`src/rtl/bsg_fifo_rolly_read_ctrl.sv`:
```
// Read-side controller for the rolly FIFO: speculative dequeue, outstanding window, retry limit.
// Define BSG_FIFO_ROLLY_READ_CTRL_TIMEOUT_EN to enable idle-timeout self-rollback.
module bsg_fifo_rolly_read_ctrl #(
   parameter int unsigned lg_size_p   = 3,
   parameter int unsigned window_p    = 2 ** lg_size_p,
   parameter int unsigned max_retry_p = 4,
   parameter int unsigned timeout_p   = 64
) (
   input  logic                 clk_i,
   input  logic                 reset_i,
   input  logic                 empty_i,
   output logic                 deq_o,
   output logic                 incr_o,
   output logic                 ack_o,
   output logic                 rollback_o,
   output logic                 v_o,
   input  logic                 ready_i,
   input  logic                 resp_v_i,
   input  logic [1:0]           resp_op_i,
   output logic [lg_size_p:0]   outstanding_o,
   output logic                 err_o
);

   localparam int unsigned CntW   = lg_size_p + 1;
   localparam int unsigned RetryW = $clog2(max_retry_p + 1);
   localparam logic [CntW-1:0]   Window   = CntW'(window_p);
   localparam logic [RetryW-1:0] MaxRetry = RetryW'(max_retry_p);

   typedef enum logic [1:0] {StSend, StHold, StRecover} state_e;

   state_e            state_q, state_d;
   logic [CntW-1:0]   cnt_q, cnt_d;
   logic [RetryW-1:0] retry_q, retry_d;
   logic              err_q, err_d;
   logic              timeout_fire;
   logic              req;
   logic [1:0]        op;

`ifdef BSG_FIFO_ROLLY_READ_CTRL_TIMEOUT_EN
   localparam int unsigned IdleW = $clog2(timeout_p + 1);
   localparam logic [IdleW-1:0] TimeoutM1 = IdleW'(timeout_p - 1);

   logic [IdleW-1:0] idle_q, idle_d;

   // Self-nack wins over a same-cycle dequeue, just like a consumer nack.
   assign timeout_fire = (state_q != StRecover) && (cnt_q != '0) && !resp_v_i
                         && (idle_q == TimeoutM1);

   always_comb begin
      idle_d = idle_q + IdleW'(1);
      if (resp_v_i || deq_o || rollback_o || (cnt_q == '0) || (state_q == StRecover)) begin
         idle_d = '0;
      end
   end

   always_ff @(posedge clk_i) begin
      if (reset_i) idle_q <= '0;
      else         idle_q <= idle_d;
   end
`else
   assign timeout_fire = 1'b0;
`endif

   assign req = resp_v_i | timeout_fire;
   assign op  = timeout_fire ? 2'd2 : resp_op_i;

   always_comb begin
      state_d    = state_q;
      cnt_d      = cnt_q;
      retry_d    = retry_q;
      err_d      = err_q;
      v_o        = 1'b0;
      deq_o      = 1'b0;
      incr_o     = 1'b0;
      ack_o      = 1'b0;
      rollback_o = 1'b0;
      if (!reset_i) begin
         if ((state_q != StRecover) && req && (op == 2'd2) && (cnt_q != '0)) begin
            rollback_o = 1'b1;
         end
         v_o   = (state_q == StSend) && !empty_i && !rollback_o && (cnt_q < Window);
         deq_o = v_o && ready_i;
         cnt_d = cnt_q + CntW'(deq_o);
         if (state_q == StRecover) begin
            if (resp_v_i) err_d = 1'b1;
            state_d = StSend;
         end else begin
            if (req) begin
               unique case (op)
                  2'd0: begin
                     if ((cnt_q != '0) || deq_o) begin
                        incr_o  = 1'b1;
                        cnt_d   = deq_o ? cnt_q : cnt_q - CntW'(1);
                        retry_d = '0;
                     end else begin
                        err_d = 1'b1;
                     end
                  end
                  2'd1: begin
                     // Tracker commits the in-flight deq along with everything outstanding.
                     ack_o   = 1'b1;
                     cnt_d   = CntW'(deq_o);
                     retry_d = '0;
                  end
                  2'd2: begin
                     if (cnt_q != '0) begin
                        cnt_d = '0;
                        if (retry_q != MaxRetry) retry_d = retry_q + RetryW'(1);
                        if (retry_q >= MaxRetry - RetryW'(1)) err_d = 1'b1;
                     end else begin
                        err_d = 1'b1;
                     end
                  end
                  2'd3: err_d = 1'b1;
               endcase
            end
            if (rollback_o)           state_d = StRecover;
            else if (cnt_d == Window) state_d = StHold;
            else                      state_d = StSend;
         end
      end
   end

   always_ff @(posedge clk_i) begin
      if (reset_i) begin
         state_q <= StSend;
         cnt_q   <= '0;
         retry_q <= '0;
         err_q   <= 1'b0;
      end else begin
         state_q <= state_d;
         cnt_q   <= cnt_d;
         retry_q <= retry_d;
         err_q   <= err_d;
      end
   end

   assign outstanding_o = cnt_q;
   assign err_o         = err_q;

endmodule

```
`config.mk`:
```
export PLATFORM = asap7
export DESIGN_NAME = bsg_fifo_rolly_read_ctrl
export DESIGN_NICKNAME = d
export VERILOG_FILES = /design/src/rtl/bsg_fifo_rolly_read_ctrl.sv
export SDC_FILE = /design/constraint.sdc
export NUM_CORES = 1
export LEC_CHECK = 0
export ABC_AREA = 0
export BUFFER_PORTS_ARGS = -buffer_cell BUFx2_ASAP7_75t_R
export CORE_ASPECT_RATIO = 0.9
export CORE_UTILIZATION = 45
export CORNER = BC
export DETAILED_ROUTE_END_ITERATION = 7
export GPL_TIMING_DRIVEN = 0
export PLACE_DENSITY = 0.68
export SYNTH_ARGS = -nofsm -noshare
export SYNTH_HDL_FRONTEND = slang
export SYNTH_SLANG_ARGS = --single-unit
```
`constraint.sdc`:
```
# times in ps, capacitances in fF
create_clock -name clk_i -period 250 [get_ports clk_i]
set_clock_uncertainty 5 [all_clocks]
set_input_delay 62.5 -clock clk_i [delete_from_list [all_inputs] [get_ports clk_i]]
set_output_delay 62.5 -clock clk_i [all_outputs]
set_load 1 [all_outputs]
```
# Yosys cells after proc, flatten, opt, wreduce, memory -nomap -nowiden
# Cells that the tools add are included.
[word_totals]
out_inout_bits = 10
in_bits = 7
ff_bits = 10
wordCells = 77
[op_classes]
magnitude_cmp = 2
n_reduce_logical = 19
mux = 35
n_addsub = 3
eq_ne = 12
bitwise = 1
[ops]
columns = ["operator", "n"]
rows = [
  ["2-to-1 mux 4 bit", 7],
  ["2-to-1 mux 1 bit", 21],
  ["one-hot mux 4 bit (3 select lines)", 1],
  ["2-to-1 mux 3 bit", 3],
  ["one-hot mux 3 bit (3 select lines)", 1],
  ["nonzero test 4 bit", 2],
  ["logical AND 1 bit", 7],
  ["equality test 2 bit (second input constant)", 3],
  ["inequality test 3 bit (second input constant)", 2],
  ["AND reduction 6 bit", 1],
  ["adder 4 x 1 -> 4 bit", 1],
  ["equality test 4 bit (second input constant)", 1],
  ["zero test 2 bit", 2],
  ["less-than comparator 4 bit (second input constant)", 1],
  ["inequality test 2 x 1 -> 1 bit (second input constant)", 2],
  ["inequality test 2 bit (second input constant)", 2],
  ["inequality test 4 x 2 -> 1 bit (second input constant)", 1],
  ["AND reduction 4 bit", 1],
  ["subtractor 4 x 1 -> 4 bit (second input constant)", 1],
  ["adder 3 x 1 -> 3 bit (second input constant)", 1],
  [">= comparator 3 x 2 -> 1 bit (second input constant)", 1],
  ["one-hot mux 1 bit (3 select lines)", 1],
  ["nonzero test 3 bit", 1],
  ["OR reduction 3 bit", 1],
  ["6 further kinds", 7],
]

# Depth between registers and ports, before layout
# Gate-level depths: netlist of run 1.
[logic_depth]
depth_word = 19
depth_mapped = 7
depth_no_buf = 6

# Worst setup path before layout of run 1
# Ideal clock, no wire load.
[synth_path]
kind = "input-to-output"
startpoint = "input port resp_v_i"
endpoint = "output port incr_o"
t_required_ps = 182.5
path_stages = 5
t_arrival_ps = 177.8
path_slack_ps = 4.7
n_path_buf = 1
path_cell_list = "BUFx2 -> INVx1 -> OR4x2 -> AND2x2 -> OA211x2"
[synth_via]
elab_chain_cells = 15
[synth_lines]
columns = ["item", "line", "source"]
rows = [
  ["start: declaration", "18", "input logic resp_v_i,"],
  ["logical AND 1 bit (3 in series)", "78", "if ((state_q != StRecover) && req && (op == 2'd2) && (cnt_q != '0)) begin"],
  ["2-to-1 mux 1 bit", "78", ""],
  ["2-to-1 mux 1 bit", "77", "if (!reset_i) begin"],
  ["zero test 1 bit", "81", "v_o = (state_q == StSend) && !empty_i && !rollback_o && (cnt_q < Window);"],
  ["logical AND 1 bit (2 in series)", "81", ""],
  ["logical AND 1 bit", "82", "deq_o = v_o && ready_i;"],
  ["logical OR 1 bit", "91", "if ((cnt_q != '0) || deq_o) begin"],
  ["2-to-1 mux 1 bit", "91", ""],
  ["2-to-1 mux 1 bit", "89", "unique case (op)"],
  ["2-to-1 mux 1 bit *", "88", "if (req) begin"],
  ["2-to-1 mux 1 bit *", "84", "if (state_q == StRecover) begin"],
  ["2-to-1 mux 1 bit *", "77", ""],
  ["end: declaration", "13", "output logic incr_o,"],
]
# Mark *: on every way between the ends. The rest lies on a longest branch, timed or not. The select of a mux whose other input is x is not followed.

# Final worst setup path of run 1
[layout_path]
startpoint = "input port resp_op_i[1]"
endpoint = "output port incr_o"
[layout_via]
elab_chain_cells = 15
elab_cells_between_ends = 16
classes_between = "eq/ne (1); mux (7); reduce/logical (8)"
[layout_lines]
columns = ["item", "line", "source"]
rows = [
  ["start: declaration", "19", "input logic [1:0] resp_op_i,"],
  ["equality test 2 bit", "78", ""],
  ["logical AND 1 bit (2 in series)", "78", ""],
  ["2-to-1 mux 1 bit", "78", ""],
  ["2-to-1 mux 1 bit", "77", ""],
  ["zero test 1 bit", "81", ""],
  ["logical AND 1 bit (2 in series)", "81", ""],
  ["logical AND 1 bit", "82", ""],
  ["logical OR 1 bit", "91", ""],
  ["2-to-1 mux 1 bit", "91", ""],
  ["2-to-1 mux 1 bit *", "89", ""],
  ["2-to-1 mux 1 bit *", "88", ""],
  ["2-to-1 mux 1 bit *", "84", ""],
  ["2-to-1 mux 1 bit *", "77", ""],
]
# Marks and branches as above.

==> out/results.ini, run 1 <==
[outcome]
status = complete, no violations

[detailed_routing]
viasPerCell = 6.601
dr.pass1.iters = 2
via_count = 1109
wl_per_cell_um = 1.631
drt_iter0_drc = 20
finalWirelength_um = 274
ant_nets = 0
drc = 0

[critical_path]
cp_max_fo = 7
end_kind = primary output
worstPathRequired_ps = 183
cp.arrival_ps = 182
crit_type = primary input to primary output
crit_path_start_kind = primary input

[floorplan]
core.rowCount = 18
core_area_um2 = 26.51
start_util = 0.4637
die_y_um = 6.957
dieWidth_um = 7.508
ios = 17
dieArea_um2 = 52.23

[pwr]
cellPowerDensity_mw_per_mm2 = 11180
peakVddDrop_uv = 4801
p_leak_uw = 0.01070
power_uw = 173.1

[synth]
syn_area_um2 = 12.29
synth.net_count = 113
synth-seq-area-share = 0.2372
synth_seq_cells = 10
synthDistinctLibCells = 27
synthTopCellsByArea = DFFHQNx1, OA21x2, AND3x1, AO21x1, OA211x2
synth_top_area_frac = 0.2372
netlist_instances = 106
yosys.area.top_type = DFFHQNx1
avgSynthCellArea_um2 = 0.1160
yosysWarningCount = 1

[layout]
fin_nets = 140
n_fill_cell = 139
final_cell_area_um2 = 15.48
seq_area_um2 = 2.945
fin_util = 0.5842
final_cells = 168
multiInputGateArea_um2 = 8.442
n_antenna_cell = 0
drive_gt1_frac = 0.5000
syn2layout_area_growth_pct = 25.98

[clock_tree]
cts_buffers = 3
cts-root-buf = BUFx2
clkTransAtPathRegs_ps = 15
ctsHoldBuffers = 0
clockBufferDepth = 2
cts_tree = built
clock-sinks = 10
htree_levels = 1
clk_latency_ps = 30

[placed_design]
dp_cells = 157
placed_cell_area_um2 = 14.43
dp_hpwl_um = 201.9
portBuffers = 15
gp_congestion = 0.4611

[sta]
tightest_slew_ps = 49.79
rsz0062_at_grt = yes
finalCritPeriodShare = 0.9978
maxSlewHeadroom = 0.8444
hold_viol_final = 0
holdWs_ps = 35.52
fmax_mhz = 4009
setup_viol = 0
min_period_ps = 249.5
slew_viol_final = 0

[job]
cap_violations = 0

[grt]
gr-total-overflow = 0
grtUsageTotal = 0.06609
grt_first_pass_wirelength_um = 457
grt_max_degree = 12
grt_pass1_vias = 1026

[hold_path]
holdCritPathClass = primary input to flop

-- path summary, 6_finish.rpt --
path,from,depth (start not counted),endpoint,slack [ps]
worst max register to register,outstanding_o[2]$_SDFF_PP0_,7,state_q[0]$_SDFF_PP0_,31
worst min register to register,err_o$_SDFFE_PP0P_,3,err_o$_SDFFE_PP0P_,51
worst min-delay path,reset_i,2,outstanding_o[0]$_SDFF_PP0_,36
worst max-delay path,resp_op_i[1],6,incr_o,0.5
-- Yosys cell counts --
| master | instances |
|---|---|
| OR5x1 | 2 |
| XNOR2x2 | 2 |
| AND2x2 | 7 |
| OR4x2 | 1 |
| AO21x1 | 8 |
| OR2x2 | 1 |
| AND3x1 | 10 |
| AND5x2 | 1 |
| AO221x1 | 2 |
| OAI21x1 | 3 |
| AO32x1 | 1 |
| OA211x2 | 6 |
| INVx2 | 3 |
| NOR2x1 | 4 |
| AOI221x1 | 3 |
| OR3x1 | 3 |
| AND4x1 | 3 |
| OA21x2 | 11 |
| DFFHQNx1 | 10 |
| NAND2x1 | 4 |
| AND5x1 | 2 |
| AOI21x1 | 1 |
| AND4x2 | 2 |
| INVx1 | 12 |
| BUFx2 | 2 |
| OR4x1 | 1 |
| BUFx6f | 1 |
-- sequential cells by signal, indices dropped and copies added (netlist names) --
register and flops:
err_o 1, state_q 2, outstanding_o 4, retry_q 3
-- critical path: stages --
cell,delay (ps)
BUFx2,19
INVx3,11
OR4x2,35
AND2x4,18
OA211x2,22
BUFx3,13
-- routing by layer --
metal	up-vias	track usage	wire length (µm)
M7	-	0	0
M6	0	0	0
M5	0	0.03312	12
M4	12	0.01324	23
M3	62	0.1210	128
M2	589	0.1564	110
M1	446	-	-
-- report_power, final --
part           internal, µW  total [µW]  switching (µW)  leakage, µW
Combinational          29.1        59.3            30.2      0.00875
Sequential             63.8        65.2            1.36      0.00173
Clock                  25.7        48.6            22.9     0.000217
-- repair_timing --
action	CTS	global route
setup buffers	9	0
pin swaps	1	1
setup endpoints to repair	3	2
endpoints found under the hold margin	0	0
gates resized for setup	7	0
-- kinds of logic (layout without fill, tap and decap cells) --
logic type | Yosys count | count (layout) | share of synthesized area
flip-flops | 10 | 10 | 0.2372
AND/OR/NAND/NOR | 41 | 41 | 0.3298
XOR/XNOR | 2 | 2 | 0.02610
buffers and inverters | 18 | 44 | 0.08066
AO/OA/AOI/OAI | 35 | 35 | 0.3262
-- per-stage QoR --
step / setup slack [ps] / setup TNS, ps
after CTS: -1.541 / -1.541
final: 0.5427 / 0
after global routing: -1.641 / -1.641
after floorplan: 4.698 / 0
after global placement: -19.19 / -24.06
after detailed placement: -19.09 / -24.63
-- final cells by class --
| cell class | count | area share |
|---|---|---|
| plain buffers | 1 | 0.005650 |
| clock buffers | 4 | 0.02166 |
| inverters | 15 | 0.04708 |
| multi-input cells | 78 | 0.5452 |
| flip-flops and latches | 10 | 0.1902 |
| well taps | 36 | 0.06780 |
| repair buffers | 24 | 0.1224 |
-- cell usage in the layout, fill, tap and decap left out, types with 2 or more instances in the layout --
master,instances
AND2x2,6
AND3x1,10
AND4x1,3
AND4x2,2
AND5x1,2
AO21x1,8
AO221x1,2
AOI221x1,3
BUFx2,17
BUFx3,11
DFFHQNx1,8
DFFHQNx2,2
INVx1,11
INVx2,3
NAND2x1,4
NOR2x1,4
OA211x2,6
OA21x2,11
OAI21x1,3
OR3x1,3
OR5x1,2
XNOR2x2,2
(Power assumes the default switching activity.)
==> inputs of run 2 (changes only) <==
--- a/config.mk
+++ b/config.mk
@@ -13,6 +13,7 @@
 export DETAILED_ROUTE_END_ITERATION = 7
 export GPL_TIMING_DRIVEN = 0
 export PLACE_DENSITY = 0.68
+export SETUP_SLACK_MARGIN = 5.0
 export SYNTH_ARGS = -nofsm -noshare
 export SYNTH_HDL_FRONTEND = slang
 export SYNTH_SLANG_ARGS = --single-unit
==> run 2 against run 1 <==
Against the previous run:
- the flow now finishes with violations (negative setup slack)
- global-route usage rose by 0.29 points
- clock-buffer cell count unchanged
- die area stayed put
- first-iteration DRC count grew 95%
- fmax shrank 0.58%
- clock power decreased by 0.8%
- wire length grew 2.6%
- sequential cell count is the same
- largest power group unchanged
==> out/results.ini, run 2 (synthesis results as in run 1) <==
[detailed_routing]
via_count = 1137  ; +2.5%
top_layer_used = M5
wl_per_cell_um = 1.673  ; +2.6%
wl_m3_um = 140  ; +9.4%
dr.pass1.iters = 2  ; unchanged
wl_m2_um = 109  ; -0.91%
m4_length_um = 22  ; -4.3%
drc = 0  ; unchanged
drt_iter0_drc = 39  ; +95%
viasPerCell = 6.768  ; +2.5%
finalWirelength_um = 281  ; +2.6%
ant_nets = 0  ; unchanged

[sta]
min_period_ps = 250.9  ; +1.453 ps
slew_viol_final = 0  ; unchanged
maxSlewHeadroom = 0.8813  ; +0.03692
setup_slack_ps = -0.9107  ; -1.453 ps
hold_viol_final = 0  ; unchanged
fmax_mhz = 3985  ; -0.58%
finalCritPeriodShare = 1.004  ; +0.005814
tightest_slew_ps = 37.97  ; -11.82 ps
setup_viol = 1  ; +1
holdWs_ps = 36.17  ; +0.6582 ps
rsz0062_at_grt = yes

[pwr]
cellPowerDensity_mw_per_mm2 = 11110  ; -0.61%
peakVddDrop_uv = 5729  ; +19%
p_leak_uw = 0.01085  ; +1.4%

[layout]
n_fill_cell = 155  ; +12%
drive_gt1_frac = 0.5076  ; +0.007576
seq_area_um2 = 2.945  ; unchanged
fin_util = 0.5875  ; +0.003301
final_cells = 168  ; unchanged
multiInputGateArea_um2 = 8.500  ; +0.69%
fin_nets = 140  ; unchanged
final_cell_mix = BUFx2, BUFx3, INVx1, OA21x2, AND3x1
final_common_cell = BUFx2
syn2layout_area_growth_pct = 26.69
final_cell_area_um2 = 15.57  ; +0.56%
n_antenna_cell = 0  ; unchanged
largest_register_ffs = 4  ; unchanged

[floorplan]
ios = 17  ; unchanged
dieWidth_um = 7.508  ; unchanged
core_area_um2 = 26.51  ; unchanged
start_util = 0.4637  ; unchanged
core.rowCount = 18  ; unchanged
die_y_um = 6.957  ; unchanged
dieArea_um2 = 52.23  ; unchanged

[grt]
gr-total-overflow = 0  ; unchanged
grt_pass1_vias = 1093  ; +6.5%
grtUsageTotal = 0.06895  ; +0.002858
grt_max_degree = 12  ; unchanged
grt_first_pass_wirelength_um = 476  ; +4.2%

[placed_design]
portBuffers = 15  ; unchanged
dp_hpwl_um = 203.5  ; +0.79%
gp_congestion = 0.4617  ; +0.13%
placed_cell_area_um2 = 14.45  ; +0.10%
dp_cells = 157  ; unchanged

[critical_path]
crit_type = flop to primary output
cp_max_fo = 4  ; -3
end_kind = primary output
worstPathRequired_ps = 183  ; about the same
cp.arrival_ps = 183  ; about the same
crit_path_start_kind = flop

[outcome]
status = complete, but fails checks
violations = negative setup slack

[clock_tree]
cts-root-buf = BUFx2
ctsHoldBuffers = 0  ; unchanged
cts_buffers = 3  ; unchanged
clk_latency_ps = 29  ; about the same
clkTransAtPathRegs_ps = 15  ; about the same
clockBufferDepth = 2  ; unchanged
clock-sinks = 10  ; unchanged
htree_levels = 1  ; unchanged
cts_tree = built

[job]
cap_violations = 0  ; unchanged

[hold_path]
holdCritPathClass = primary input to flop

run 2: metrics by stage:
stage	setup slack [ps]	total power (µW)	TNS (ps)
after floorplan	7.278	112.4	0
after global placement	-19.22	122.4	-24.15
after detailed placement	-19.06	122.8	-24.31
after CTS	-1.451	174.2	-1.451
after global routing	-6.594	178.1	-6.594
final	-0.9107	173.1	-0.9107
run 2: path summary, 6_finish.rpt:
check	start	end	slack, ps	depth (start not counted)
min	reset_i	outstanding_o[0]$_SDFF_PP0_	36	2
min reg2reg	err_o$_SDFFE_PP0P_	err_o$_SDFFE_PP0P_	50	3
max	outstanding_o[2]$_SDFF_PP0_	incr_o	-0.9	5
max reg2reg	outstanding_o[2]$_SDFF_PP0_	state_q[0]$_SDFF_PP0_	24	7
run 2: metal layers:
layer	vias up	track usage
M7	-	0
M6	0	0
M5	0	0.02666
M4	11	0.01246
M3	68	0.1329
M2	612	0.1633
M1	446	-
run 2: final cells by class:
type,instances,area share
Sequential cell,10,0.1891
Buffer,1,0.005618
Inverter,15,0.04682
Clock buffer,4,0.02154
Tap cell,36,0.06742
Multi-Input combinational cell,78,0.5459
Timing Repair Buffer,24,0.1236
run 2: critical path: stages, from the launching register on:
cell and delay (ps):
DFFHQNx1 45, AND4x2 21, OR4x2 34, AND2x4 18, OA211x2 21, BUFx3 13
run 2: power breakdown:
group | total, µW | internal (µW) | switching (µW)
logic | 59.6 | 29.4 | 30.2
clock network | 48.2 | 25.7 | 22.5
registers | 65.3 | 63.8 | 1.43
run 2: repair_timing:
item	in CTS	in global routing
pin swaps	1	2
resized for setup	7	2
gates cloned	0	0
setup buffers	8	1
endpoints found under the setup margin	3	4
